===== src/rtl/dma_pkg.sv =====
// Shared definitions for the DMA bus arbiter: FSM encodings, master indices
// and default sizing.
package dma_pkg;

    typedef enum logic [1:0] {
        ST_IDLE    = 2'd0,
        ST_GRANT   = 2'd1,
        ST_HANDOFF = 2'd2
    } arb_state_t;

    localparam int CPU_ID    = 0;
    localparam int DMA_RD_ID = 1;
    localparam int DMA_WR_ID = 2;

    localparam int DEF_NUM_REQ   = 4;
    localparam int DEF_MAX_BURST = 16;
    localparam int DEF_ID_W      = 2;

endpackage


===== src/rtl/rr_pick.sv =====
// Combinational round-robin picker: rotate the request vector so 'start' sits
// at bit 0, priority-encode the lowest set bit, then map it back to an index.
module rr_pick #(
    parameter int N    = 4,
    parameter int ID_W = 2
) (
    input  logic [N-1:0]    req,
    input  logic [ID_W-1:0] start,
    output logic [ID_W-1:0] winner,
    output logic            found
);

    logic [2*N-1:0]  req_dbl;
    logic [N-1:0]    req_rot;
    logic [ID_W-1:0] offset;
    logic [ID_W:0]   sum;

    assign req_dbl = {req, req};
    assign req_rot = N'(req_dbl >> start);
    assign found   = |req;

    always_comb begin
        offset = '0;
        for (int i = N - 1; i >= 0; i--) begin
            if (req_rot[i]) begin
                offset = ID_W'(i);
            end
        end
    end

    // The extra sum bit keeps the wrap-around test exact for any N.
    always_comb begin
        sum = {1'b0, offset} + {1'b0, start};
        if (sum >= (ID_W + 1)'(N)) begin
            sum = sum - (ID_W + 1)'(N);
        end
        winner = sum[ID_W-1:0];
    end

endmodule


===== src/rtl/dma_bus_arbiter.sv =====
// Round-robin RAM bus arbiter with per-owner burst limit and a one-cycle
// turnaround between owners. Optional CPU preemption: ARB_CPU_PREEMPT_EN.
module dma_bus_arbiter
    import dma_pkg::*;
#(
    parameter int NUM_REQ   = DEF_NUM_REQ,
    parameter int MAX_BURST = DEF_MAX_BURST,
    parameter int ID_W      = DEF_ID_W
) (
    input  logic               clk,
    input  logic               reset,
    input  logic [NUM_REQ-1:0] mem_request,
    output logic [NUM_REQ-1:0] mem_grant,
    output logic               grant_valid,
    output logic [ID_W-1:0]    grant_id,
    output logic               forced_release
);

    localparam int              CNT_W      = (MAX_BURST < 2) ? 1 : $clog2(MAX_BURST + 1);
    localparam bit              BURST_EN   = (MAX_BURST != 0);
    localparam logic [CNT_W-1:0] BURST_MAX  = CNT_W'(MAX_BURST);
    localparam logic [CNT_W-1:0] BURST_LAST = CNT_W'(BURST_EN ? MAX_BURST - 1 : 0);
    localparam logic [ID_W-1:0]  LAST_IDX   = ID_W'(NUM_REQ - 1);

    arb_state_t         state_q, state_d;
    logic [CNT_W-1:0]   burst_cnt_q, burst_cnt_d;
    logic [ID_W-1:0]    last_owner_q, last_owner_d;
    logic [ID_W-1:0]    owner_q, owner_d;
    logic [NUM_REQ-1:0] grant_q, grant_d;
    logic               forced_q, forced_d;
    logic               grant_valid_q;

    logic [ID_W-1:0]    rr_start;
    logic [ID_W-1:0]    pick_id;
    logic [ID_W-1:0]    arb_id;
    logic               pick_found;
    logic               owner_req;
    logic               others_pending;
    logic               track_owner;

`ifdef ARB_CPU_PREEMPT_EN
    logic preempt_pend_q, preempt_pend_d;
    logic preempt_grant_q, preempt_grant_d;
`endif

    assign rr_start       = (last_owner_q == LAST_IDX) ? '0 : last_owner_q + 1'b1;
    assign owner_req      = |(mem_request & grant_q);
    assign others_pending = |(mem_request & ~grant_q);

    rr_pick #(
        .N    (NUM_REQ),
        .ID_W (ID_W)
    ) u_pick (
        .req    (mem_request),
        .start  (rr_start),
        .winner (pick_id),
        .found  (pick_found)
    );

    // A grant won through CPU preemption does not advance the pointer, so the
    // preempted master gets its turn back afterwards.
    always_comb begin
        track_owner = 1'b1;
`ifdef ARB_CPU_PREEMPT_EN
        track_owner = !preempt_grant_q;
`endif
    end

    always_comb begin
        state_d      = state_q;
        burst_cnt_d  = burst_cnt_q;
        last_owner_d = last_owner_q;
        owner_d      = owner_q;
        grant_d      = grant_q;
        forced_d     = 1'b0;
        arb_id       = pick_id;
`ifdef ARB_CPU_PREEMPT_EN
        preempt_pend_d  = preempt_pend_q;
        preempt_grant_d = preempt_grant_q;
`endif

        case (state_q)
            ST_IDLE, ST_HANDOFF: begin
`ifdef ARB_CPU_PREEMPT_EN
                preempt_pend_d  = 1'b0;
                preempt_grant_d = 1'b0;
                if (preempt_pend_q && mem_request[CPU_ID]) begin
                    arb_id          = ID_W'(CPU_ID);
                    preempt_grant_d = 1'b1;
                end
`endif
                if (pick_found) begin
                    grant_d     = NUM_REQ'(1) << arb_id;
                    owner_d     = arb_id;
                    burst_cnt_d = '0;
                    state_d     = ST_GRANT;
                end else begin
                    grant_d = '0;
                    state_d = ST_IDLE;
                end
            end

            ST_GRANT: begin
                if (burst_cnt_q != BURST_MAX) begin
                    burst_cnt_d = burst_cnt_q + 1'b1;
                end
                // Voluntary release wins over every forced reason.
                if (!owner_req) begin
                    state_d = ST_HANDOFF;
                    grant_d = '0;
                    if (track_owner) begin
                        last_owner_d = owner_q;
                    end
                end
`ifdef ARB_CPU_PREEMPT_EN
                else if (owner_q != ID_W'(CPU_ID) && mem_request[CPU_ID]) begin
                    state_d        = ST_HANDOFF;
                    grant_d        = '0;
                    forced_d       = 1'b1;
                    preempt_pend_d = 1'b1;
                end
`endif
                else if (BURST_EN && burst_cnt_q == BURST_LAST && others_pending) begin
                    state_d  = ST_HANDOFF;
                    grant_d  = '0;
                    forced_d = 1'b1;
                    if (track_owner) begin
                        last_owner_d = owner_q;
                    end
                end else if (BURST_EN && burst_cnt_q == BURST_LAST) begin
                    burst_cnt_d = '0;
                end
            end

            default: begin
                state_d = ST_IDLE;
                grant_d = '0;
            end
        endcase
    end

    always_ff @(posedge clk or posedge reset) begin
        if (reset) begin
            state_q       <= ST_IDLE;
            burst_cnt_q   <= '0;
            last_owner_q  <= LAST_IDX;
            owner_q       <= '0;
            grant_q       <= '0;
            grant_valid_q <= 1'b0;
            forced_q      <= 1'b0;
        end else begin
            state_q       <= state_d;
            burst_cnt_q   <= burst_cnt_d;
            last_owner_q  <= last_owner_d;
            owner_q       <= owner_d;
            grant_q       <= grant_d;
            grant_valid_q <= |grant_d;
            forced_q      <= forced_d;
        end
    end

`ifdef ARB_CPU_PREEMPT_EN
    always_ff @(posedge clk or posedge reset) begin
        if (reset) begin
            preempt_pend_q  <= 1'b0;
            preempt_grant_q <= 1'b0;
        end else begin
            preempt_pend_q  <= preempt_pend_d;
            preempt_grant_q <= preempt_grant_d;
        end
    end
`endif

    assign mem_grant      = grant_q;
    assign grant_valid    = grant_valid_q;
    assign grant_id       = owner_q;
    assign forced_release = forced_q;

endmodule

===== config.mk =====
export PLATFORM = ihp-sg13g2
export DESIGN_NAME = dma_bus_arbiter
export DESIGN_NICKNAME = d
export VERILOG_FILES = /design/src/rtl/dma_pkg.sv /design/src/rtl/rr_pick.sv /design/src/rtl/dma_bus_arbiter.sv
export SDC_FILE = /design/constraint.sdc
export NUM_CORES = 1
export LEC_CHECK = 0
export BUFFER_PORTS_ARGS = -buffer_cell sg13g2_buf_2
export CORE_AREA = 20 20 96 99
export DETAILED_ROUTE_END_ITERATION = 7
export DIE_AREA = 0 0 116 119
export GPL_ROUTABILITY_DRIVEN = 1
export PLACE_DENSITY = 0.49
export RECOVER_POWER = 50
export SKIP_LAST_GASP = 1
export SLEW_MARGIN = 20
export SYNTH_ARGS = -nofsm -noshare
export SYNTH_HDL_FRONTEND = slang
export SYNTH_HIERARCHICAL = 1
export SYNTH_SLANG_ARGS = --single-unit

===== constraint.sdc =====
create_clock -name clk -period 3.4 [get_ports clk]
set_input_delay 0.17 -clock clk [delete_from_list [all_inputs] [get_ports clk]]
set_output_delay 0.17 -clock clk [all_outputs]
set_load 0.005 [all_outputs]

==> impl_metrics.tcl, run 1 <==
set metrics [dict create \
    status "finished, final reports clean" \
    final.period_utilization_pct 39.3 \
    critPathRequiredTime_ps 3470 \
    numCtsBuffers 5 \
    tapCellCount 0 \
    worst_slack_ps 2070 \
    viasPerCell 6.37 \
    pin_count 14 \
    avgRoutedWirePerCell_microns 22.5 \
    ant_nets 0 \
    core-area_sq_um 5730 \
    final_common_cell "dfrbpq_1" \
    finalHoldViolations 0 \
    antenna_found_initial 0 \
    start_kind "register" \
    drv_fanout 0 \
    top_layer "Metal4" \
    multi_input_area_sq_um 720 \
    p_leak_nw 251 \
    wl_metal4_microns 57 \
    grt_overflow_total 0 \
    syn_nets 102 \
    yosys_warnings 4 \
    critPathMaxFanout 6 \
    power_density_nw_per_um2 405 \
    r2r-start "last_owner_q[0]" \
    syn-cell-area_sq_um 1600 \
    io_buffers 13 \
    maxCapViolCount 0 \
    die_h_microns 119 \
    worst_pin_slew_ps 325 \
    cp.arrival_ps 1400 \
    fin_nets 125 \
    synthTopCellsByArea "dfrbpq_1 (52%), o21ai_1 (6.3%), a21o_1 (4.8%), nand2b_1 (4.5%), mux2_1 (3.4%)" \
    yosysUniqueCellTypes 22 \
    rr_endpoint "mem_grant[1]" \
    maxSlewViolCount 0 \
    gr-usage-all-layers_pct 2.82 \
    dp_slack_ps 2120 \
    h-tree-depth 2 \
    cts_root_buf "buf_4" \
    crit_top_cell "a21o_1" \
    worst-path-buf-inv 0 \
    drc 0 \
    start_util_pct 27.8 \
    tns_ps 0 \
    drive_above_1_share_pct 15.0 \
    skew_ps 3.18 \
    r2r_setup_slack_ps 2070 \
    min_path_type "input port to async pin" \
    rsz0062_at_grt "no" \
    drt-total-wl_mm 2.70 \
    avgSynthCellArea_sq_um 16.6 \
    antenna_cells_inserted 0 \
    clock_sinks 17 \
    cts_setup_buffers 0 \
    wl_metal2_mm 1.52 \
    worstSetupPathType "register to register" \
    grt_pass1_wl_mm 4.20 \
    fillCellCount 384 \
    die-area_sq_um 13800 \
    worst-path-stages 7 \
    insertion_delay_ps 180 \
    worst_path_dominant_cell_family "compound AO/OA/AOI/OAI gates" \
    cp-endpoint "mem_grant[1]" \
    max-slew-margin-rel_pct 87.1 \
    grt_max_degree 9 \
    ir_worst_vdd_mv 1.27 \
    ctsLongestPathBuffers 2 \
    cp_cell_sequence "xor2_1 > nand2_2 > a21o_1 > a221oi_1 > nand2_1 > nor2_1 > a21o_1" \
    ctsHoldBuffers 0 \
    first_pass_iters 4 \
    endpoint_kind "register" \
    cpPeakStageDelay_ps 260 \
    die_width_microns 116 \
    yosys_register_bits 17 \
    yosys.area.top_type "dfrbpq_1" \
    synthCells 96 \
    drt-initial-drc-count 41 \
    first_global_vias 713 \
    dp_hpwl_mm 2.12 \
    path_clk_slew_ps 40 \
    min_period_ps 1330 \
    wl_metal3_mm 1.13 \
    ys_seq_area_share_pct 52.2 \
    vias 764 \
    cts_tree "done" \
    seqCellArea_sq_um 833 \
    critical_path.slowest_cell "a221oi_1" \
    globalplace.congestion 0.493 \
    synth_top_area_share_pct 52.2 \
    rr_worst_depth 7 \
    syn2layout_area_growth_pct 13.9 \
    crit_start "last_owner_q[0]" \
    rows 20 \
    cts_resized 0 \
    layout_common_cells "dfrbpq_1 (17), inv_1 (11), o21ai_1 (11)" \
    setup_viol 0 \
    clock.fmax_mhz 749 \
]
cells in the mapped netlist:
cell type and number:
dfrbpq_1 17, o21ai_1 11, inv_1 8, nand2b_1 8, nor2_1 7, a21o_1 6, nand2_1 6, a22oi_1 4
mux2_1 3, nor2b_1 3, nor3_1 3, or2_1 3, or2_2 3, a221oi_1 2, and2_1 2, nand4_1 2
nor4_1 2, xor2_1 2, a21oi_1 1, and3_1 1, nand2_2 1, or3_1 1
worst register-to-register path, stage by stage (launching register included):
cell	delay (ps)
dfrbpq_1	240
xor2_1	210
nand2_2	80
a21o_1	120
a221oi_1	260
nand2_1	140
nor2_1	90
a21o_1	80
power by group:
part / total [mW] / switching [mW] / internal (mW)
sequential: 0.407 / 0.0354 / 0.372
clock: 0.103 / 0.0463 / 0.0566
combinational: 0.226 / 0.115 / 0.111
total: 0.736 / 0.197 / 0.539
layer usage:
metal   up-vias  GRT usage [%]
Metal5        -              0
Metal4        0              0
Metal3       18           4.48
Metal2      354           7.18
Metal1      392              -
flip-flops by register name, indices dropped and copies added, names as in the netlist:
register	count
forced_release	1
burst_cnt_q	5
mem_grant	4
grant_valid	1
state_q	2
grant_id	2
last_owner_q	2
cells by family (layout without fill, tap and decap cells):
group | after synthesis | count (layout) | synth area share [%]
AO/OA/AOI/OAI | 24 | 24 | 16.1
XOR/XNOR | 2 | 2 | 1.82
multiplexers | 3 | 3 | 3.41
AND/OR/NAND/NOR | 42 | 42 | 23.8
buffers and inverters | 8 | 32 | 2.73
flip-flops | 17 | 17 | 52.2
metrics by stage:
stage	utilization, %	hold slack (ps)	instance area, sq um	power, mW	instances
floorplan	-	297	1600	0.566	96
global placement	30.3	310	1740	0.641	112
detailed placement	30.3	306	1740	0.639	112
CTS	31.8	239	1830	0.745	120
global route	31.7	244	1820	0.776	120
finish	31.7	243	1820	0.736	120
area by class of cell:
cell class / instances / area share [%]
Sequential cell: 17 / 45.8
Clock buffer: 5 / 3.99
Timing Repair Buffer: 16 / 7.29
Clock inverter: 3 / 0.898
Inverter: 8 / 2.40
Multi-Input combinational cell: 71 / 39.6
how the worst min path moves through the flow:
stage,start,end,cells after the start
2_1_floorplan,grant_id[0],grant_id[0],2
3_3_place_gp,grant_id[0],grant_id[0],2
3_5_place_dp,grant_id[0],grant_id[0],2
4_1_cts,reset,burst_cnt_q[1],2
5_1_grt,reset,burst_cnt_q[1],2
6_report,reset,burst_cnt_q[1],2
Note: power is estimated with default switching activity, not from simulation.
==> run 2: changes to the inputs <==
clock period = 1.3 ns   (was 3.4 ns; I/O delays follow)
==> impl_metrics.tcl, run 2 (synthesized netlist as in run 1, its figures left out) <==
set metrics [dict create \
    maxSlewViolCount 0 \
    min_period_ps 1200 \
    rows 20 \
    largest_register_ffs 5 \
    tns_ps 0 \
    endpoint_kind "register" \
    min_path_type "input port to async pin" \
    tapCellCount 0 \
    cp.arrival_ps 1270 \
    viasPerCell 6.02 \
    worst-path-buf-inv 1 \
    layout_common_cells "dfrbpq_1 (16), inv_1 (11), o21ai_1 (11), buf_2 (11), buf_1 (11)" \
    clock_sinks 17 \
    globalplace.congestion 0.488 \
    netSwitchingPower_mw 0.527 \
    power_density_nw_per_um2 1060 \
    drive_above_1_share_pct 16.7 \
    clock.fmax_mhz 831 \
    fin_nets 131 \
    ir_worst_vdd_mv 7.47 \
    worstSetupPathType "register to register" \
    drc 0 \
    maxCapViolCount 0 \
    dp_cells 115 \
    ctsLongestPathBuffers 2 \
    p_sw_share_pct 26.6 \
    grt_max_degree 9 \
    p_leak_nw 248 \
    power.total_mw 1.98 \
    p_int_mw 1.45 \
    timing.hold.ws_ps 99.5 \
    die-area_sq_um 13800 \
    setup_viol 0 \
    clkPwrFrac_pct 13.7 \
    h-tree-depth 2 \
    first_pass_iters 4 \
    die_width_microns 116 \
    grt_pass1_wl_mm 4.56 \
    critPathMaxFanout 6 \
    io_buffers 13 \
    antenna_found_initial 0 \
    antenna_cells_inserted 0 \
    cts_root_buf "buf_4" \
    first_global_vias 768 \
    worst_path_dominant_cell_family "compound AO/OA/AOI/OAI gates" \
    die_h_microns 119 \
    gr-usage-all-layers_pct 3.04 \
    worst_pin_slew_ps 290 \
    finalHoldViolations 0 \
    ant_nets 0 \
    regMostFlops "burst_cnt_q" \
    insertion_delay_ps 180 \
    grt_overflow_total 0 \
    syn2layout_area_growth_pct 16.9 \
    final.period_utilization_pct 92.6 \
    max-slew-margin-rel_pct 88.4 \
    drv_fanout 0 \
    vias 758 \
    core-area_sq_um 5730 \
    ctsHoldBuffers 0 \
    start_kind "register" \
    cts_tree "done" \
    numCtsBuffers 5 \
    final_cells 126 \
    avgRoutedWirePerCell_microns 22.2 \
    dp_hpwl_mm 2.21 \
    combinationalPowerShare_pct 32.4 \
    pin_count 14 \
    critical_path.slowest_cell "dfrbpq_2" \
    drt-total-wl_mm 2.80 \
    cpPeakStageDelay_ps 220 \
    cp_cell_sequence "xor2_1 > buf_2 > or2_2 > a21oi_1 > a221oi_1 > nand2_1 > nor2_1 > a21o_1" \
    critPathRequiredTime_ps 1370 \
    path_clk_slew_ps 40 \
    rsz0062_at_grt "no" \
    skew_ps 1.78 \
    drt-initial-drc-count 37 \
    final_common_cell "dfrbpq_1" \
    power.share.sequential_pct 53.8 \
    start_util_pct 27.8 \
    status "finished, final reports clean" \
]
## run 2: cell types whose count changed in the layout (fill, tap and decap cells not counted), sizes merged
cell and delta:
buf +6
## run 2: worst paths after layout
| kind | cells after the start | from | endpoint | slack, ps |
|---|---|---|---|---|
| setup reg to reg | 8 | last_owner_q[0] | mem_grant[1] | 100 |
| hold reg to reg | 2 | grant_id[1] | grant_id[1] | 320 |
| hold / removal | 2 | reset | grant_valid | 100 |
| setup / recovery | 8 | last_owner_q[0] | mem_grant[1] | 100 |
| min in group clk | 4 | mem_request[0] | forced_release | 300 |
| max in group asynchronous | 3 | reset | grant_id[0] | 910 |
## run 2: layer usage
| layer | track usage, % | share of wire [%] | vias to the layer above | routed length (microns) |
|---|---|---|---|---|
| Metal3 | 4.51 | 40 | 11 | 1130 |
| Metal4 | 0 | 1.5 | 0 | 41 |
| Metal2 | 8.17 | 58 | 342 | 1620 |
| Metal5 | 0 | 0 | - | 0 |
| Metal1 | - | - | 405 | - |
## run 2: cell type report
cell class / count / area, sq um
sequential: 17 / 835
clock buffer: 5 / 72.6
clock inverter: 3 / 16.3
fill: 388 / 3870
inverter: 8 / 43.5
timing repair buffer: 22 / 180
multi-input combinational: 71 / 720
## run 2: worst reg2reg max path, stage by stage (launching register included)
cell	delay, ps
dfrbpq_2	220
xor2_1	180
buf_2	120
or2_2	80
a21oi_1	60
a221oi_1	170
nand2_1	110
nor2_1	70
a21o_1	80
## run 2: repair_timing
action	in CTS	in global routing
setup buffers	0	3
setup endpoints to repair	0	4
gates resized for setup	0	1
## run 2: per-stage QoR
step                      setup slack [ps]  utilization (%)  area, sq um
after floorplan                        192                -         1600
after global placement                80.3             30.7         1760
after detailed placement              38.0             30.7         1760
after CTS                             14.3             32.2         1850
after global routing                  11.5             32.6         1870
final                                 96.7             32.6         1870
## run 2: power by group through the flow
stage / logic, mW / clock network, mW / registers (mW)
after floorplan: 0.427 / 0 / 1.05
after global placement: 0.617 / 0 / 1.07
after detailed placement: 0.620 / 0 / 1.07
after CTS: 0.624 / 0.281 / 1.07
after global routing: 0.716 / 0.308 / 1.09
final: 0.642 / 0.272 / 1.07
==> run 3: changes to the inputs <==
ABC_AREA = 1   (was not set)
CORE_AREA = 20 20 102 105   (was 20 20 96 99)
DIE_AREA = 0 0 122 125   (was 0 0 116 119)
SYNTH_HIERARCHICAL = not set   (was 1)
==> impl_metrics.tcl, run 3 <==
set metrics [dict create \
    drt-total-wl_mm 3.77 \
    synth-simple-area-share_pct 36.5 \
    grt_overflow_total 0 \
    die_width_microns 122 \
    die-area_sq_um 15300 \
    final.period_utilization_pct 96.3 \
    gr-usage-all-layers_pct 3.65 \
    worst_path_dominant_cell_family "simple AND/OR/NAND/NOR gates" \
    yosysUniqueCellTypes 18 \
    critPathRequiredTime_ps 1380 \
    drive_above_1_share_pct 18.8 \
    drc 0 \
    synth_xor_area_share_pct 1.55 \
    setup_viol 0 \
    ant_nets 0 \
    cts_root_buf "buf_4" \
    grt_max_degree 9 \
    clock_sinks 17 \
    ir_worst_vdd_mv 13.4 \
    worst_pin_slew_ps 250 \
    cts_tree "done" \
    viasPerCell 5.51 \
    clock.fmax_mhz 798 \
    path_clk_slew_ps 40 \
    avgSynthCellArea_sq_um 12.6 \
    die_h_microns 125 \
    timing.hold.ws_ps 89.3 \
    r2r_setup_slack_ps 50 \
    final_common_cell "nand2_1" \
    yosys.area.top_type "dfrbpq_1" \
    insertion_delay_ps 190 \
    rows 21 \
    yosys_most_used_dff "dfrbpq_1" \
    avgRoutedWirePerCell_microns 19.7 \
    min_path_type "input port to async pin" \
    ctsHoldBuffers 0 \
    critical_path.slowest_cell "dfrbpq_2" \
    yosys_register_bits 17 \
    ctsLongestPathBuffers 2 \
    tns_ps 0 \
    start_util_pct 29.0 \
    skew_ps 3.24 \
    globalplace.congestion 0.504 \
    synthMuxAreaShare_pct 0 \
    start_kind "register" \
    first_pass_iters 4 \
    yosys_warnings 1 \
    finalHoldViolations 0 \
    numCtsBuffers 5 \
    maxCapViolCount 0 \
    status "finished, final reports clean" \
    grt_pass1_wl_mm 6.13 \
    synth_top_area_share_pct 44.3 \
    critPathMaxFanout 6 \
    tapCellCount 0 \
    vias 1052 \
    pin_count 14 \
    largest_register_ffs 5 \
    synthTopCellsByArea "dfrbpq_1 (44%), nand2_1 (23%), inv_1 (6.7%), o21ai_1 (5.8%), nand3_1 (5.3%)" \
    cp.arrival_ps 1330 \
    cp-endpoint "mem_grant[0]" \
    rr_endpoint "mem_grant[0]" \
    worstSetupPathType "register to register" \
    dp_hpwl_mm 2.91 \
    drt-initial-drc-count 47 \
    layout_common_cells "nand2_1 (52), inv_1 (25), buf_1 (18)" \
    drv_fanout 0 \
    ys_top_cells_by_count "nand2_1 (60), inv_1 (23), dfrbpq_1 (17)" \
    h-tree-depth 2 \
    maxSlewViolCount 0 \
    cpPeakStageDelay_ps 230 \
    min_period_ps 1250 \
    syn-cell-area_sq_um 1880 \
    yosysMostFrequentCell "nand2_1" \
    fin_nets 196 \
    endpoint_kind "register" \
    syn_nets 155 \
    max-slew-margin-rel_pct 90.0 \
    p_leak_nw 266 \
    r2r-start "last_owner_q[0]" \
    antenna_found_initial 0 \
    crit_start "last_owner_q[0]" \
    synth_compound_area_share_pct 9.66 \
    regMostFlops "burst_cnt_q" \
    final_cells 191 \
    rsz0062_at_grt "yes" \
    antenna_cells_inserted 0 \
    synthCells 149 \
    cp_cell_sequence "buf_8 > nand2_1 > nand2_2 > nand2_1 > nand2_2 > nand2_2 > nand2_2 > nand3_1 > buf_2 > buf_1 > nand2_1 > nand3_1 > nand2_1" \
    ys_seq_area_share_pct 44.3 \
    rr_worst_depth 13 \
    power_density_nw_per_um2 1160 \
    core-area_sq_um 6480 \
    worst-path-buf-inv 3 \
    first_global_vias 1067 \
    syn2layout_area_growth_pct 21.5 \
    worst-path-stages 13 \
    io_buffers 13 \
    synth_comb_area_leader "simple AND/OR/NAND/NOR gates" \
    power.total_mw 2.66 \
    dp_cells 177 \
]
-- run 3: cell types whose count changed after synthesis, sizes merged, moves of 6 or more --
cell    change
nand2      +56
inv        +15
nand3      +11
a21o        -6
nand2b      -6
or2         -6
-- run 3: layout make-up --
cell class                      instances  area [sq um]
Multi-Input combinational cell        108           925
Inverter                               23           127
Fill cell                             455          4190
Clock inverter                          3          16.3
Timing Repair Buffer                   35           305
Clock buffer                            5          72.6
Sequential cell                        17           836
-- run 3: cells by family (layout without fill, tap and decap cells) --
group                  after synthesis  after routing
AO/OA/AOI/OAI                       19             19
XOR/XNOR                             2              2
buffers and inverters               24             66
flip-flops                          17             17
AND/OR/NAND/NOR                     87             87
-- run 3: what timing repair did --
item                       CTS  global route
resized for setup            2            14
pin swaps                    0             7
hold endpoints to repair     0             0
setup buffers                0             6
setup endpoints to repair    6             8
-- run 3: power breakdown --
group	internal [mW]	switching, mW	total (mW)
Clock	0.148	0.131	0.280
Sequential	1.00	0.0900	1.09
Combinational	0.549	0.735	1.28
Total	1.70	0.956	2.66
-- run 3: worst register-to-register path: stages, from the launching register on --
cell and delay (ps):
dfrbpq_2 230, buf_8 100, nand2_1 70, nand2_2 60, nand2_1 80, nand2_2 60
nand2_2 50, nand2_2 40, nand3_1 120, buf_2 120, buf_1 60, nand2_1 40
nand3_1 80, nand2_1 40
-- run 3: how the worst min path moves through the flow --
| stage | slack [ps] | endpoint | cells past startpoint | start |
|---|---|---|---|---|
| floorplan | 220 | forced_release | 0 | forced_release |
| global placement | 290 | grant_id[1] | 2 | reset |
| detailed placement | 280 | grant_id[1] | 2 | reset |
| CTS | 90 | grant_id[1] | 2 | reset |
| global route | 90 | grant_id[1] | 2 | reset |
| finish | 90 | grant_id[1] | 2 | reset |
-- run 3: metal layers --
metal | global-route usage [%] | vias to the layer above | wire [microns]
Metal5 | 0 | - | 0
Metal4 | 0 | 0 | 68
Metal3 | 6.08 | 19 | 1710
Metal2 | 8.78 | 466 | 1990
Metal1 | - | 567 | -
-- run 3: through the flow --
stage / worst slack, ps / area [sq um] / util (%)
3_3_place_gp: -7.60 / 2090 / 32.2
4_1_cts: 9.62 / 2180 / 33.7
2_1_floorplan: 111 / 1880 / -
5_1_grt: -67.8 / 2280 / 35.2
3_5_place_dp: -50.1 / 2090 / 32.2
6_report: 47.6 / 2280 / 35.2
